<file path="src/rtl/hazard_scoreboard.sv">
// Decode-side hazard scoreboard: per-register pending countdowns for load/syscall results,
// load-use stall detection, qualified external stall and a saturating stall-cycle counter.
module hazard_scoreboard #(
   parameter int REG_BITS     = 4,
   parameter int NUM_SRC      = 3,
   parameter int LOAD_LATENCY = 1,
   parameter int CNT_BITS     = 16
) (
   input  logic                         clock,
   input  logic                         reset,
   input  logic                         issue_valid,
   input  logic                         regmask,
   input  logic [4:0]                   opcode,
   input  logic [REG_BITS-1:0]          dest_reg,
   input  logic [NUM_SRC*REG_BITS-1:0]  src_regs,
   input  logic [NUM_SRC-1:0]           src_valid,
   input  logic                         external_stall,
   output logic                         stall,
   output logic                         hazard_stall,
   output logic                         ext_stall,
   output logic [CNT_BITS-1:0]          stall_count
);
   localparam int NREGS = 2**REG_BITS;
   localparam logic [2:0] LAT = 3'(LOAD_LATENCY);

   logic [NREGS-1:0][2:0] pend;
   logic                  prevTwoWord;
   logic                  prevExt;
   logic                  isLwn, isLdw, isSyscall, isLdi, isLdl;
   logic                  stallable, twoWord;
   logic [NUM_SRC-1:0]    srcHit;

   assign isLwn     = (opcode[4:1] == 4'b1110);
   assign isLdw     = (opcode[4:1] == 4'b1100);
   assign isSyscall = (opcode == 5'b01000);
   assign isLdi     = (opcode == 5'b00101);
   assign isLdl     = (opcode == 5'b01001);

   assign stallable = issue_valid & ~regmask & (isLwn | isLdw | isSyscall);
   assign twoWord   = issue_valid & ~regmask & (isLdi | isLdl);

   // Sources look at the registered countdowns, so an instruction never hazards on its own dest.
   for (genvar gi = 0; gi < NUM_SRC; gi++) begin : gSrc
      assign srcHit[gi] = src_valid[gi] & (pend[src_regs[gi*REG_BITS +: REG_BITS]] != 3'd0);
   end

   assign hazard_stall = |srcHit;
   // The second word of a two-word immediate is shielded from a freshly raised external stall.
   assign ext_stall    = external_stall & (~prevTwoWord | prevExt);
   assign stall        = hazard_stall | ext_stall;

   always_ff @(posedge clock) begin
      if (reset) begin
         pend        <= '0;
         prevTwoWord <= 1'b0;
         prevExt     <= 1'b0;
         stall_count <= '0;
      end else begin
         if (!ext_stall) begin
            for (int r = 0; r < NREGS; r++) begin
               if (stallable && !stall && dest_reg == REG_BITS'(r))
                  pend[r] <= LAT;
               else if (pend[r] != 3'd0)
                  pend[r] <= pend[r] - 3'd1;
            end
         end
         prevTwoWord <= twoWord & ~stall & ~prevTwoWord;
         prevExt     <= external_stall;
         if (stall && stall_count != '1)
            stall_count <= stall_count + CNT_BITS'(1);
      end
   end
endmodule
</file>
<file path="config.mk">
export PLATFORM = asap7
export DESIGN_NAME = hazard_scoreboard
export DESIGN_NICKNAME = d
export VERILOG_FILES = /design/src/rtl/hazard_scoreboard.sv
export SDC_FILE = /design/constraint.sdc
export NUM_CORES = 1
export LEC_CHECK = 0
export BUFFER_PORTS_ARGS = -buffer_cell BUFx2_ASAP7_75t_R
export CAP_MARGIN = 0
export CELL_PAD_IN_SITES_DETAIL_PLACEMENT = 1
export CELL_PAD_IN_SITES_GLOBAL_PLACEMENT = 2
export CORE_UTILIZATION = 42
export CORNER = TC
export DETAILED_ROUTE_END_ITERATION = 16
export HOLD_SLACK_MARGIN = 3.0
export PLACE_DENSITY_LB_ADDON = 0.15
export REMOVE_ABC_BUFFERS = 1
export SLEW_MARGIN = 30
export SYNTH_ARGS = -nofsm -noshare
export SYNTH_HDL_FRONTEND = slang
export SYNTH_SLANG_ARGS = --single-unit
</file>
<file path="constraint.sdc">
# times in ps, capacitances in fF
create_clock -name clock -period 730 [get_ports clock]
set_input_delay 36.5 -clock clock [delete_from_list [all_inputs] [get_ports clock]]
set_output_delay 36.5 -clock clock [all_outputs]
set_load 1 [all_outputs]
</file>
<file path="asap7_excerpts/config.mk">
# Excerpt of asap7/config.mk
# The design's config.mk overrides what is set with ?=.
export DONT_USE_CELLS          = *x1p*_ASAP7* *xp*_ASAP7*
export DONT_USE_CELLS          += SDF* ICG*
export IO_PLACER_H             ?= M4
export IO_PLACER_V             ?= M5
export PLACE_DENSITY ?= 0.60
export MIN_ROUTING_LAYER       ?= M2
export MIN_CLK_ROUTING_LAYER   ?= M4
export MAX_ROUTING_LAYER       ?= M7
</file>
<file path="asap7_excerpts/tech.lef">
# Excerpt of asap7/lef/asap7_tech_1x_201209.lef
LAYER M2
  TYPE ROUTING ;
  DIRECTION HORIZONTAL ;
  WIDTH 0.018 ;
  PITCH 0.045 0.036 ;
END M2
LAYER M3
  TYPE ROUTING ;
  DIRECTION VERTICAL ;
  PITCH 0.036 ;
  WIDTH 0.018 ;
END M3
LAYER M4
  TYPE ROUTING ;
  DIRECTION HORIZONTAL ;
  PITCH 0.048 ;
  WIDTH 0.024 ;
END M4
LAYER M5
  TYPE ROUTING ;
  DIRECTION VERTICAL ;
  PITCH 0.048 ;
  WIDTH 0.024 ;
END M5
LAYER M6
  TYPE ROUTING ;
  DIRECTION HORIZONTAL ;
  PITCH 0.064 ;
  WIDTH 0.032 ;
END M6
LAYER M7
  TYPE ROUTING ;
  DIRECTION VERTICAL ;
  PITCH 0.064 ;
  WIDTH 0.032 ;
  TYPE ROUTING ;
  DIRECTION VERTICAL ;
END M7
# Excerpt of asap7/lef/asap7sc7p5t_28_R_1x_220121a.lef
SITE asap7sc7p5t
  CLASS CORE ;
  SIZE 0.054 BY 0.270 ;
END asap7sc7p5t
</file>
<file path="asap7_excerpts/setRC.tcl">
# Excerpt of asap7/setRC.tcl
# Resistance in kohm and capacitance in fF, per um of wire. Final timing uses extracted values instead.
set_layer_rc -layer M2 -resistance 4.62311E-02 -capacitance 1.84542E-01
set_layer_rc -layer M3 -resistance 3.63251E-02 -capacitance 1.53955E-01
set_layer_rc -layer M4 -resistance 2.03083E-02 -capacitance 1.89434E-01
set_layer_rc -layer M5 -resistance 1.93005E-02 -capacitance 1.71593E-01
set_layer_rc -layer M6 -resistance 1.18619E-02 -capacitance 1.76146E-01
set_layer_rc -layer M7 -resistance 1.25311E-02 -capacitance 1.47030E-01
set_wire_rc -signal -resistance 3.23151E-02 -capacitance 1.73323E-01
set_wire_rc -clock -resistance 5.13971E-02 -capacitance 1.44549E-01
</file>
<file path="asap7_excerpts/cells.lib">
/* An excerpt, not the whole library; the values are those that the flow read. Cells: for some kinds
   of gate, the type with the most instances after synthesis (run 1). Some cells of the worst setup
   path after synthesis (run 1) are included. Delay tables are given for some arcs of that path.
   Units and nominal conditions, the same in each file, are given once. Other cells, attributes and
   tables are omitted. */
/* asap7/lib/NLDM/asap7sc7p5t_AO_RVT_TT_nldm_211120.lib.gz */
library (asap7sc7p5t_AO_RVT_TT_nldm_211120) {
  delay_model : table_lookup;
  capacitive_load_unit (1,ff);
  leakage_power_unit : "1pW";
  time_unit : "1ps";
  voltage_unit : "1V";
  nom_temperature : 25;
  nom_voltage : 0.7;
  operating_conditions (PVT_0P7V_25C) {
    process : 1;
    temperature : 25;
    voltage : 0.7;
  }
  cell (AO21x1_ASAP7_75t_R) {
    area : 0.08748;
    leakage_power () {
      value : 121.333;
    }
    pin (Y) {
      direction : output;
      function : "(A1 * A2) + (B)";
    }
    pin (A1) {
      direction : input;
      capacitance : 0.556025;
      rise_capacitance : 0.556025;
      fall_capacitance : 0.547479;
    }
    pin (A2) {
      direction : input;
      capacitance : 0.57002;
      rise_capacitance : 0.57002;
      fall_capacitance : 0.56961;
    }
    pin (B) {
      direction : input;
      capacitance : 0.570737;
      rise_capacitance : 0.56451;
      fall_capacitance : 0.570737;
    }
  }
}
/* asap7/lib/NLDM/asap7sc7p5t_INVBUF_RVT_TT_nldm_220122.lib.gz */
library (asap7sc7p5t_INVBUF_RVT_TT_nldm_211120) {
  lu_table_template (delay_template_7x7_x1) {
    variable_1 : input_net_transition;
    variable_2 : total_output_net_capacitance;
  }
  cell (BUFx6f_ASAP7_75t_R) {
    area : 0.1458;
    pin (Y) {
      direction : output;
      function : "A";
      timing () {
        related_pin : "A";
        timing_sense : positive_unate;
        timing_type : combinational;
        cell_fall (delay_template_7x7_x1) {
          index_1 ("5, 10, 20, 40, 80, 160, 320");
          index_2 ("2.88, 5.76, 11.52, 23.04, 46.08, 92.16, 184.32");
          values ( \
            "15.8558, 18.1043, 21.8641, 28.5753, 41.4033, 66.7055, 117.228", \
            "17.6858, 19.9362, 23.7036, 30.4251, 43.2495, 68.5685, 119.083", \
            "21.2604, 23.4789, 27.2467, 33.9522, 46.7578, 72.028, 122.543", \
            "27.2737, 29.6023, 33.501, 40.2615, 53.0502, 78.4474, 128.971", \
            "35.5785, 38.1133, 42.1747, 49.1103, 61.9839, 87.2891, 137.748", \
            "46.8189, 49.6562, 54.0969, 61.3466, 74.2953, 99.6163, 150.213", \
            "62.2754, 65.5446, 70.569, 78.3292, 91.6669, 116.761, 167" \
          );
        }
      }
    }
    pin (A) {
      direction : input;
      capacitance : 1.20287;
      rise_capacitance : 1.20169;
      fall_capacitance : 1.20287;
    }
  }
  cell (INVx1_ASAP7_75t_R) {
    area : 0.04374;
    leakage_power () {
      value : 51.1588;
    }
    pin (Y) {
      direction : output;
      function : "!A";
    }
    pin (A) {
      direction : input;
      capacitance : 0.619928;
      rise_capacitance : 0.619928;
      fall_capacitance : 0.619647;
    }
  }
}
/* asap7/lib/NLDM/asap7sc7p5t_OA_RVT_TT_nldm_211120.lib.gz */
library (asap7sc7p5t_OA_RVT_TT_nldm_211120) {
  lu_table_template (delay_template_7x7_x1) {
    variable_1 : input_net_transition;
    variable_2 : total_output_net_capacitance;
  }
  cell (OA31x2_ASAP7_75t_R) {
    area : 0.2187;
    pin (Y) {
      direction : output;
      function : "(A1 * B1) + (A2 * B1) + (A3 * B1)";
      timing () {
        related_pin : "A3";
        timing_sense : positive_unate;
        timing_type : combinational;
        cell_fall (delay_template_7x7_x1) {
          index_1 ("5, 10, 20, 40, 80, 160, 320");
          index_2 ("1.44, 2.88, 5.76, 11.52, 23.04, 46.08, 92.16");
          values ( \
            "23.706, 27.2426, 33.0449, 43.1883, 62.2422, 99.7718, 174.616", \
            "24.9254, 28.4735, 34.2911, 44.4402, 63.5191, 101.043, 175.896", \
            "27.7707, 31.3022, 37.1234, 47.2792, 66.3604, 103.889, 178.741", \
            "32.913, 36.5482, 42.4222, 52.6287, 71.7143, 109.238, 184.094", \
            "39.8161, 43.4719, 49.5325, 60.0361, 79.4489, 116.975, 191.829", \
            "49.0869, 53.0753, 59.3428, 69.8973, 89.2849, 127.247, 202.304", \
            "60.6513, 65.1446, 71.8343, 82.6539, 102.14, 139.596, 214.639" \
          );
        }
      }
    }
    pin (A1) {
      direction : input;
      capacitance : 0.881756;
      rise_capacitance : 0.865563;
      fall_capacitance : 0.881756;
    }
    pin (A2) {
      direction : input;
      capacitance : 0.886317;
      rise_capacitance : 0.871746;
      fall_capacitance : 0.886317;
    }
    pin (A3) {
      direction : input;
      capacitance : 1.06364;
      rise_capacitance : 1.06364;
      fall_capacitance : 1.06217;
    }
    pin (B1) {
      direction : input;
      capacitance : 0.5018;
      rise_capacitance : 0.5018;
      fall_capacitance : 0.494049;
    }
  }
}
/* asap7/lib/NLDM/asap7sc7p5t_SEQ_RVT_TT_nldm_220123.lib */
library (asap7sc7p5t_SEQ_RVT_TT_nldm_220123) {
  cell (DFFHQNx1_ASAP7_75t_R) {
    area : 0.2916;
    leakage_power () {
      value : 229.737;
    }
    pin (QN) {
      direction : output;
      function : "IQN";
    }
    pin (CLK) {
      direction : input;
      capacitance : 0.474736;
      rise_capacitance : 0.474467;
      fall_capacitance : 0.474736;
    }
    pin (D) {
      direction : input;
      capacitance : 0.558822;
      rise_capacitance : 0.558822;
      fall_capacitance : 0.555706;
    }
    ff (IQN,IQNN) {
      clocked_on : "CLK";
      next_state : "!D";
    }
  }
}
/* asap7/lib/NLDM/asap7sc7p5t_SIMPLE_RVT_TT_nldm_211120.lib.gz */
library (asap7sc7p5t_SIMPLE_RVT_TT_nldm_211120) {
  cell (NAND2x1_ASAP7_75t_R) {
    area : 0.08748;
    leakage_power () {
      value : 91.2355;
    }
    pin (Y) {
      direction : output;
      function : "(!A) + (!B)";
    }
    pin (A) {
      direction : input;
      capacitance : 0.990183;
      rise_capacitance : 0.990183;
      fall_capacitance : 0.953971;
    }
    pin (B) {
      direction : input;
      capacitance : 0.990331;
      rise_capacitance : 0.988843;
      fall_capacitance : 0.990331;
    }
  }
}
</file>
* After elaboration in Yosys (flattened, before gate mapping)
Cells that the tools add are included.
** Word-level totals
- Word-level logic and storage cells :: 188
- Register bits after elaboration :: 66
- Input port bits :: 29
- Output and inout port bits :: 19
** Operators by class
- Reduce and logical (&&, ||, !) cells :: 72
- Muxes and demuxes :: 38
- Add/sub/neg operators :: 17
- Magnitude comparators :: 3
- Bitwise operators :: 18
- Equal/unequal tests :: 21
** Operators by type and width (number)
- $mux 3 :: 35
- $reduce_bool 3->1 :: 19
- $sub 3x1->3 const B :: 16
- $eq 4x4->1 const B :: 10
- $bmux 3 s4 :: 3
- $reduce_and 2->1 :: 16
- $reduce_bool 2->1 :: 16
- $logic_and 1x1->1 :: 18
- $add 16x1->16 const B :: 1
- $eq 4x3->1 const B :: 4
- $ne 16x16->1 const B :: 1
- $lt 4x5->1 const B :: 3
- $eq 5x4->1 const B :: 2
- $and 1x1->1 :: 9
- $eq 4x2->1 const B :: 2
- $eq 5x3->1 const B :: 1
- $or 1x1->1 :: 5
- $eq 4x1->1 const B :: 1
- $logic_not 4->1 :: 1
- $not 1->1 :: 4
- $reduce_or 3->1 :: 1
- $logic_not 1->1 :: 1

* Logic depth before layout (Yosys ltp)
Gate-level depths: netlist (run 1).
- Depth in word-level cells :: 11
- Gate-level depth with buffers :: 10
- Depth with buffers taken out :: 9

* Worst setup path before layout (run 1)
Ideal clock, no wire load.
- Path kind :: register to register
- From :: reg pend[15] (netlist name)
- To :: reg pend[18] (netlist name)
- Required time :: 709.2 ps
- Data arrival time :: 334.0 ps
- Path slack :: 375.1 ps
- Buffers on the path :: 1
- Period minus slack after synthesis :: 354.9 ps
- Library setup time :: 20.8 ps
- Cell stages (with the launch flop) :: 10
- Cells stage by stage :: DFFHQNx1 -> NAND2x1 -> OR3x1 -> AO33x2 -> OA31x2 -> AO211x2 -> OR5x1 -> BUFx6f -> OA211x2 -> AOI211x1
** On the way
- Cells in the longest elaborated chain, start to end :: 11
- Elaborated cells on any way between the ends :: 20
- Classes of those cells :: 7 x mux; 4 x bitwise; 9 x reduce/logical
** RTL lines
- start, declared :: RTL line 26 : logic [NREGS-1:0][2:0] pend;
- start signal, assigned by index :: RTL line 64 : pend[r] <= pend[r] - 3'd1;
- $bmux 3 s4 :: RTL line 44 : assign srcHit[gi] = src_valid[gi] & (pend[src_regs[gi*REG_BITS +: REG_BITS]] != 3'd0);
- $mux 3 (not written as such) :: RTL line 44
- $reduce_bool 3->1 :: RTL line 44
- $and 1x1->1 :: RTL line 44
- $reduce_or 3->1 (*) :: RTL line 47 : assign hazard_stall = |srcHit;
- $or 1x1->1 (*) :: RTL line 50 : assign stall = hazard_stall | ext_stall;
- $logic_not 1->1 (*) :: RTL line 61 : if (stallable && !stall && dest_reg == REG_BITS'(r))
- $logic_and 1x1->1 (*) (2 in a row) :: RTL line 61
- $reduce_bool 2->1 (no line)
- $reduce_and 2->1 (no line)
Mark *: on every way between the ends. The rest lies on a longest branch, timed or not. The select of a mux whose other input is x is not followed.
A chain may end at the register's enable or synchronous reset.

* Final worst setup path (run 1)
- From :: reg pend[24] (netlist name)
- To :: out stall
** On the way
- Cells in the longest elaborated chain, start to end :: 6
- Elaborated cells on any way between the ends :: 14
- Classes of those cells :: 6 x mux; 4 x bitwise; 4 x reduce/logical
** RTL lines
- $bmux 3 s4 :: RTL line 44
- $mux 3 (not written as such) :: RTL line 44
- $reduce_bool 3->1 :: RTL line 44
- $and 1x1->1 :: RTL line 44
- $reduce_or 3->1 (*) :: RTL line 47
- $or 1x1->1 (*) :: RTL line 50
- end, declared :: RTL line 18 : output logic stall,
Marked as above.

* The excerpt's cells in the synthesized netlist (run 1)
** Cells by type
- DFFHQNx1 :: number 66, total area 19.246 µm²
- INVx1 :: number 64, total area 2.799 µm²
- NAND2x1 :: number 55, total area 4.811 µm²
- AO21x1 :: number 39, total area 3.412 µm²
- OA31x2 :: number 4, total area 0.875 µm²
- BUFx6f :: number 2, total area 0.292 µm²
- other types (32) :: number 286, total area 30.793 µm²
- total :: number 516, total area 62.227 µm²

* Slew, load and delay along the worst setup path after synthesis (run 1)
Ideal clock, no wire load.
** Launch
- Path kind :: register to register
- Clock arrival at the launching flip-flop :: 0.0 ps
** Arcs
- DFFHQNx1 :: pins CLK -> QN, edges rise -> rise, input slew 0.0 ps, load 4.16 fF, cell delay 63.9 ps
- NAND2x1 :: pins A -> Y, edges rise -> fall, input slew 47.7 ps, load 2.62 fF, cell delay 21.6 ps
- OR3x1 :: pins C -> Y, edges fall -> fall, input slew 24.4 ps, load 0.53 fF, cell delay 31.0 ps
- AO33x2 :: pins B1 -> Y, edges fall -> fall, input slew 10.7 ps, load 1.06 fF, cell delay 38.3 ps
- OA31x2 :: pins A3 -> Y, edges fall -> fall, input slew 14.2 ps, load 1.76 fF, cell delay 26.9 ps
- AO211x2 :: pins A2 -> Y, edges fall -> fall, input slew 14.4 ps, load 1.41 fF, cell delay 26.1 ps
- OR5x1 :: pins D -> Y, edges fall -> fall, input slew 11.2 ps, load 2.31 fF, cell delay 55.0 ps
- BUFx6f :: pins A -> Y, edges fall -> fall, input slew 27.6 ps, load 5.19 fF, cell delay 25.4 ps
- OA211x2 :: pins A1 -> Y, edges fall -> fall, input slew 11.1 ps, load 0.88 fF, cell delay 31.6 ps
- AOI211x1 :: pins B -> Y, edges fall -> rise, input slew 13.7 ps, load 0.56 fF, cell delay 14.2 ps
** End of the path
- Data arrival time :: 334.0 ps
- Required time :: 709.2 ps
- Path slack :: 375.1 ps

==> results of run 1 <==
worst reg2reg max path: stages, from the launching register on:
cell,delay (ps)
DFFHQNx1,67
AND3x1,49
AOI211x1,28
OR3x1,33
AO21x1,27
AO211x2,30
OR5x1,83
OA211x2,52
AOI211x1,15
placed cells by master (no fill, tap or decap), types with 11 or more instances in the layout:
master / instances
INVx1: 63
AND3x1: 27
BUFx2: 50
OR3x1: 35
AOI211x1: 24
AO21x1: 39
AND2x2: 11
NOR2x1: 14
OA211x2: 37
OAI21x1: 15
DFFHQNx1: 66
NAND2x1: 55
AND4x1: 24
OA21x2: 19
sequential cells by signal, indices dropped and copies added (netlist names):
name         flops
prevTwoWord      1
stall_count     16
pend            48
prevExt          1
where the power goes:
part	internal, mW	leakage [nW]	total (mW)	switching, mW
combinational	0.0163	41.4	0.0397	0.0233
sequential	0.108	14.5	0.112	0.00325
clock	0.0422	2.43	0.0866	0.0445
per-layer routing:
| layer | vias up | GRT usage | wire, um |
|---|---|---|---|
| M1 | 1937 | - | - |
| M2 | 2807 | 0.2388 | 684 |
| M3 | 208 | 0.1790 | 710 |
| M4 | 39 | 0.02820 | 98 |
| M5 | 0 | 0.02270 | 34 |
| M6 | 0 | 0 | 0 |
| M7 | - | 0 | 0 |
timing repair:
action	in CTS	in global routing
endpoints found under the hold margin	1	2
setup buffers	0	0
hold buffers	1	2
logic make-up after synthesis:
group,after synthesis,synth area share
buffers and inverters,95,0.08482
AO/OA/AOI/OAI,160,0.3149
AND/OR/NAND/NOR,194,0.2884
XOR/XNOR,1,0.002577
flip-flops,66,0.3093
through the flow:
step                      cell area (sq um)  std cells  setup slack (ps)  hold slack (ps)  utilization
after detailed placement              66.37        628             339.4            63.77       0.4619
final                                 68.48        647             276.0            8.969       0.4766
after CTS                             68.34        645             273.3            4.504       0.4755
after global routing                  68.48        647             257.3            3.620       0.4766
after global placement                66.37        628             345.0            63.64       0.4619
after floorplan                       60.01        489             196.4            32.19            -
layout make-up:
class | count | share of cell area
clock buffers | 12 | 0.02235
clock inverters | 4 | 0.005323
inverters | 68 | 0.04492
multi-input cells | 355 | 0.5506
flip-flops and latches | 66 | 0.2810
well taps | 88 | 0.03747
repair buffers | 54 | 0.05834
worst paths after layout:
path                                  start           to  slack, ps  cells past startpoint
worst max-delay path               pend[24]        stall        276                      8
worst min-delay path            issue_valid  prevTwoWord          9                      3
worst max register to register     pend[24]     pend[12]        332                      8
worst min register to register     pend[38]     pend[38]         65                      2
==> reports/qor.txt, run 1 <==
Max Root-Sink Buffers -> 2
Setup-failing EPs final -> 0
syn_area_per_cell -> 0.1206 sq um
FMAX -> 2.202 GHz
core area -> 143.7 sq um
Yosys reg bits -> 66
vias in the first global route -> 4654
Slew Viols, Final -> 0
area of the multi-input gates -> 37.70 sq um
Clock transition at path regs -> 23 ps
die height -> 14.17 um
Root Driver -> BUFx4
max_slew headroom -> 0.6076
area leader, netlist -> DFFHQNx1
Seq/Total Area, Yosys -> 0.3093
synthesized area -> 62.23 sq um
GR Util All Layers -> 0.09625
hpwl dp -> 1137 um
sequence of cells on the critical path -> AND3x1 > AOI211x1 > OR3x1 > AO22x1 > NOR2x1 > AND2x2 > INVx2 > BUFx2
RSZ-0062 raised after global routing -> false
CP top delay family -> simple AND/OR/NAND/NOR gates
largest net degree at the start of global routing -> 37
pwr dens -> 3477 nW/um^2
top-count cell post-synth -> DFFHQNx1
share of cells above drive strength 1 -> 0.2862
register area -> 19.25 sq um
Startpoint Class -> flip-flop
I/O pins -> 48
Main synth FF type -> DFFHQNx1
Final Hold Fails -> 0
Max Clock Skew -> 4.986 ps
CTS tree -> built
crit share post-route -> 0.6220
total CTS buffers -> 9
routed len/inst -> 2.360 um
H-tree Lvls -> 3
Worst path max stage delay -> 67 ps
DRC Markers -> 0
actual slew at the worst max-slew pin -> 125.6 ps
Crit Path Category -> reg -> out
Post-DRT Antenna Nets -> 0
Yosys top cell area share -> 0.3093
first-pass GRT wire length -> 2390 um
Ys Warns -> 1
top cells by area, synth -> DFFHQNx1 (31%), NAND2x1 (7.7%), OA211x2 (6.9%)
worst path required time -> 694 ps
status -> complete, no violations
CP bufs+invs -> 2
ys async rst share -> 0
Detailed Routing Iterations Pass 1 -> 3
clock sinks -> 66
Tot Pwr -> 0.2381 mW
vias per cell -> 7.714
Arrival @ worst endpoint -> 418 ps
Yosys cell types -> 38
Skew-Pair Late Insertion Delay -> 66 ps
HP Class -> in -> reg
port bufs -> 47
synth cell count leaders -> DFFHQNx1 (66), INVx1 (64), NAND2x1 (55)
worst-path maximum fanout -> 11
worst vdd ir -> 0.8951 mV
DRT iter0 DRCs -> 113
maxcap violations -> 0
ant diodes -> 0
Synth Instances -> 516
post-route setup TNS -> 0 ps
CTS resizes -> 0
die area -> 200.8 sq um
slowest CP cell -> DFFHQNx1
drt total wl -> 1527 um
Net count, final -> 583
GRT overflow -> 0
leak pwr -> 58.34 nW
layout overhead on the synthesized area -> 10.05%
filler cell count -> 1009
Initial Utilization -> 0.4330
Die X -> 14.17 um
DR vias -> 4991
crit end category -> output pin
Final min period -> 454.0 ps
RePlAce Congestion -> 0.5396
std cell rows -> 44
No activity file was read; power rests on OpenSTA's default activity.
==> inputs of run 2 (changes only) <==
--- a/config.mk
+++ b/config.mk
@@ -9,7 +9,7 @@
 export CAP_MARGIN = 0
 export CELL_PAD_IN_SITES_DETAIL_PLACEMENT = 1
 export CELL_PAD_IN_SITES_GLOBAL_PLACEMENT = 2
-export CORE_UTILIZATION = 42
+export CORE_UTILIZATION = 39
 export CORNER = TC
 export DETAILED_ROUTE_END_ITERATION = 16
 export HOLD_SLACK_MARGIN = 3.0
==> constraint.sdc (replaced) <==
# times in ps, capacitances in fF
create_clock -name clock -period 440 [get_ports clock]
set_input_delay 22 -clock clock [delete_from_list [all_inputs] [get_ports clock]]
set_output_delay 22 -clock clock [all_outputs]
set_load 1 [all_outputs]
==> reports/qor.txt, run 2 (same netlist as run 1, synthesis figures left out) <==
port bufs -> 47
status -> complete, no violations
RSZ-0062 raised after global routing -> false
Initial Utilization -> 0.3982
worst-path maximum fanout -> 11
worst vdd ir -> 1.801 mV
Fin Hold WS -> 10.10 ps
worst reg2reg path depth -> 8
first-pass GRT wire length -> 2441 um
crit share post-route -> 0.9448
Max Clock Skew -> 3.854 ps
DR vias -> 4951
leak pwr -> 59.02 nW
slowest CP cell -> DFFHQNx1
H-tree Lvls -> 3
Root Driver -> BUFx4
R2R setup slack -> 39 ps
Net count, final -> 586
std cell rows -> 46
commonest non-fill, non-tap cell in the layout -> DFFHQNx1
Worst path max stage delay -> 67 ps
Die X -> 14.63 um
vias in the first global route -> 4716
routed len/inst -> 2.421 um
most frequent cells in the layout -> DFFHQNx1 (66), INVx1 (63), NAND2x1 (55), BUFx2 (55), AO21x1 (39)
ant diodes -> 0
cell area after layout -> 69.04 sq um
post-placement cell area -> 66.60 sq um
CP top delay family -> simple AND/OR/NAND/NOR gates
vias per cell -> 7.582
hpwl dp -> 1151 um
max_slew headroom -> 0.5191
FMAX -> 2.406 GHz
I/O pins -> 48
die height -> 14.63 um
worst path required time -> 418 ps
RePlAce Congestion -> 0.5552
Setup-failing EPs final -> 0
maxcap violations -> 0
CP bufs+invs -> 2
R2R Path End -> pend[12]
Crit Path Category -> reg -> out
share of cells above drive strength 1 -> 0.2888
GR Util All Layers -> 0.09149
Startpoint Class -> flip-flop
Tot Pwr -> 0.3994 mW
total CTS buffers -> 9
Slew Viols, Final -> 0
Detailed Routing Iterations Pass 1 -> 3
HP Class -> in -> reg
WP depth -> 8
actual slew at the worst max-slew pin -> 153.9 ps
die area -> 214.1 sq um
Max Root-Sink Buffers -> 2
Post-DRT Antenna Nets -> 0
layout overhead on the synthesized area -> 10.94%
R2R Path Start -> pend[36]
DRT iter0 DRCs -> 76
core area -> 156.3 sq um
pwr dens -> 5786 nW/um^2
filler cell count -> 1047
Largest regs -> pend (48), stall_count (16)
Reg with most FFs -> pend
Final min period -> 415.7 ps
largest net degree at the start of global routing -> 42
Setup crit end -> stall
clock sinks -> 66
Final Hold Fails -> 0
CTS tree -> built
CP startpoint -> pend[24]
Arrival @ worst endpoint -> 394 ps
crit end category -> output pin
Clock transition at path regs -> 23 ps
Skew-Pair Late Insertion Delay -> 64 ps
drt total wl -> 1581 um
Largest register FFs -> 48
DRC Markers -> 0
sequence of cells on the critical path -> AND3x1 > AOI211x1 > OR3x1 > AO22x1 > NOR2x1 > AND2x4 > INVx2 > BUFx2
GRT overflow -> 0
==> run 2: cell count changes in the layout (fill, tap and decap cells not counted) <==
cell	before	now
BUFx2	50	55
BUFx10	3	1
BUFx3	4	2
BUFx4f	0	2
BUFx6f	0	2
INVx3	2	0
AND2x2	11	10
AND2x4	1	2
BUFx24	0	1
INVx5	1	0
INVx6	1	0
==> run 2: cell type report <==
| class | count | area, sq um | area share |
|---|---|---|---|
| Inverter | 68 | 3.076 | 0.04456 |
| Clock buffer | 15 | 1.939 | 0.02809 |
| Tap cell | 92 | 2.683 | 0.03886 |
| Sequential cell | 66 | 19.25 | 0.2788 |
| Timing Repair Buffer | 57 | 4.330 | 0.06272 |
| Multi-Input combinational cell | 355 | 37.76 | 0.5470 |
==> run 2: repair_timing <==
| action | 4_1_cts | 5_1_grt |
|---|---|---|
| resized for setup | 0 | 1 |
| endpoints found under the setup margin | 0 | 1 |
| setup buffers | 0 | 0 |
| hold buffers | 6 | 0 |
| hold endpoints to repair | 3 | 0 |
==> run 2: worst min path at each step <==
stage          slack (ps)           start          end  cells after the start
2_1_floorplan          18           reset     pend[12]                      1
3_3_place_gp           49  external_stall      prevExt                      2
3_5_place_dp           49  external_stall      prevExt                      2
4_1_cts                 8     issue_valid  prevTwoWord                      4
5_1_grt                 7     issue_valid  prevTwoWord                      4
6_report               10     issue_valid  prevTwoWord                      4
==> run 2: through the flow <==
stage | setup WS, ps | setup TNS, ps | instances | util
after floorplan | -93.61 | -1377 | 489 | -
after detailed placement | 50.28 | 0 | 632 | 0.4262
after global placement | 51.81 | 0 | 632 | 0.4262
final | 24.30 | 0 | 653 | 0.4418
after global routing | 5.708 | 0 | 653 | 0.4418
after CTS | 6.203 | 0 | 653 | 0.4414
==> run 2: metal layers <==
layer / wire [um] / global-route usage / vias up
M7: 0 / 0 / -
M6: 0 / 0 / 0
M5: 36 / 0.02366 / 0
M4: 95 / 0.02326 / 42
M3: 727 / 0.1723 / 193
M2: 722 / 0.2269 / 2774
M1: - / - / 1942
==> run 2: power by group <==
group | switching, mW | internal, mW | total [mW]
Clock | 0.0653 | 0.0814 | 0.147
Sequential | 0.00540 | 0.180 | 0.186
Combinational | 0.0394 | 0.0278 | 0.0673
==> run 2: tightest hold or removal path, cell delays in order <==
cell and delay [ps]:
BUFx2 15, AND3x1 18, AND4x1 17, BUFx2 17
==> inputs of run 3 (changes only) <==
--- a/config.mk
+++ b/config.mk
@@ -14,7 +14,6 @@
 export DETAILED_ROUTE_END_ITERATION = 16
 export HOLD_SLACK_MARGIN = 3.0
 export PLACE_DENSITY_LB_ADDON = 0.15
-export REMOVE_ABC_BUFFERS = 1
 export SLEW_MARGIN = 30
 export SYNTH_ARGS = -nofsm -noshare
 export SYNTH_HDL_FRONTEND = slang
==> reports/qor.txt, run 3 (same netlist as run 1, synthesis figures left out) <==
drt total wl -> 1535 um
Max Root-Sink Buffers -> 2
Slew Viols, Final -> 0
R2R Path End -> pend[21]
commonest non-fill, non-tap cell in the layout -> DFFHQNx1
Max Clock Skew -> 3.970 ps
Arrival @ worst endpoint -> 385 ps
worst vdd ir -> 1.278 mV
gr busiest metal -> M2
M3 global-route usage -> 0.1740
maxcap violations -> 0
max_slew headroom -> 0.6051
most frequent cells in the layout -> DFFHQNx1 (66), INVx1 (63), NAND2x1 (55), BUFx2 (55), AO21x1 (39)
worst path required time -> 418 ps
layout overhead on the synthesized area -> 10.76%
Syn Nets -> 545
slowest CP cell -> DFFHQNx1
worst reg2reg path depth -> 8
RSZ-0062 raised after global routing -> false
Initial Utilization -> 0.3982
DR vias -> 4908
Reg with most FFs -> pend
M2 Resource Use GR -> 0.2082
ant diodes -> 0
total CTS buffers -> 9
actual slew at the worst max-slew pin -> 126.4 ps
cell area after layout -> 68.92 sq um
port bufs -> 47
HP Class -> in -> reg
GR Util All Layers -> 0.08830
std cell rows -> 46
clock sinks -> 66
WHS Path Cells -> 4
sequence of cells on the critical path -> NAND2x1 > OR3x1 > AO33x2 > OA31x2 > AOI211x1 > AND2x2 > INVx2 > BUFx2
share of cells above drive strength 1 -> 0.2926
routed len/inst -> 2.340 um
vias in the first global route -> 4739
Skew-Pair Late Insertion Delay -> 63 ps
M4 GRT Util -> 0.02047
post-route setup TNS -> 0 ps
vias per cell -> 7.482
first-pass GRT wire length -> 2388 um
Crit Path Category -> reg -> out
Largest regs -> pend (48), stall_count (16)
status -> complete, no violations
R2R Path Start -> pend[15]
Setup-failing EPs final -> 0
Die X -> 14.63 um
DRT iter0 DRCs -> 107
leak pwr -> 58.68 nW
CTS tree -> built
I/O pins -> 48
largest net degree at the start of global routing -> 32
setup bufs post-CTS -> 0
CP top delay family -> compound AO/OA/AOI/OAI gates
Largest register FFs -> 48
post-placement cell area -> 66.66 sq um
R2R setup slack -> 50 ps
die area -> 214.1 sq um
Clock transition at path regs -> 22 ps
CP bufs+invs -> 2
Tot Pwr -> 0.3889 mW
Final min period -> 407.1 ps
Setup crit end -> stall
pwr dens -> 5642 nW/um^2
H-tree Lvls -> 3
Worst path max stage delay -> 71 ps
die height -> 14.63 um
crit end category -> output pin
Final Hold Fails -> 0
Startpoint Class -> flip-flop
Net count, final -> 588
core area -> 156.3 sq um
CP startpoint -> pend[15]
DRC Markers -> 0
RePlAce Congestion -> 0.5614
hpwl dp -> 1108 um
worst-path maximum fanout -> 8
WP depth -> 8
Detailed Routing Iterations Pass 1 -> 3
Post-DRT Antenna Nets -> 0
Fin Hold WS -> 10.48 ps
FMAX -> 2.456 GHz
GRT overflow -> 0
Root Driver -> BUFx4
crit share post-route -> 0.9252
[run 3: stage by stage]
stage          setup WS [ps]  utilization  cells
2_1_floorplan          85.13            -    516
3_3_place_gp           60.26       0.4266    634
3_5_place_dp           55.90       0.4266    634
4_1_cts                32.09       0.4410    656
5_1_grt                19.74       0.4410    656
6_report               32.91       0.4410    656
[run 3: cell type report]
class / count / area, sq um
tap: 92 / 2.683
clock buffer: 16 / 1.823
inverter: 68 / 3.076
timing repair buffer: 59 / 4.389
fill: 1057 / 87.35
multi-input combinational: 355 / 37.70
sequential: 66 / 19.25
[run 3: tightest hold or removal path, delay by kind of cell]
family / cells / cell delay [ps]
simple gates: 2 / 33
buf+inv: 2 / 33
[run 3: timing repair]
action	CTS	global route
gates resized for setup	0	0
hold endpoints to repair	4	0
hold buffers	6	0
[run 3: power by group]
| group | switching [mW] | internal (mW) | total (mW) | leakage, nW |
|---|---|---|---|---|
| logic | 0.0389 | 0.0278 | 0.0668 | 41.9 |
| registers | 0.00530 | 0.180 | 0.185 | 14.5 |
| clock network | 0.0642 | 0.0724 | 0.137 | 2.23 |
[run 3: worst min path at each step]
stage / start / end
2_1_floorplan: external_stall / prevExt
3_3_place_gp: external_stall / prevExt
3_5_place_dp: external_stall / prevExt
4_1_cts: issue_valid / prevTwoWord
5_1_grt: issue_valid / prevTwoWord
6_report: issue_valid / prevTwoWord
[run 3: metal layers]
layer  up-vias  wire (um)
M1        1947          -
M2        2752        675
M3         180        736
M4          29         86
M5           0         36
M6           0          0
M7           -          0
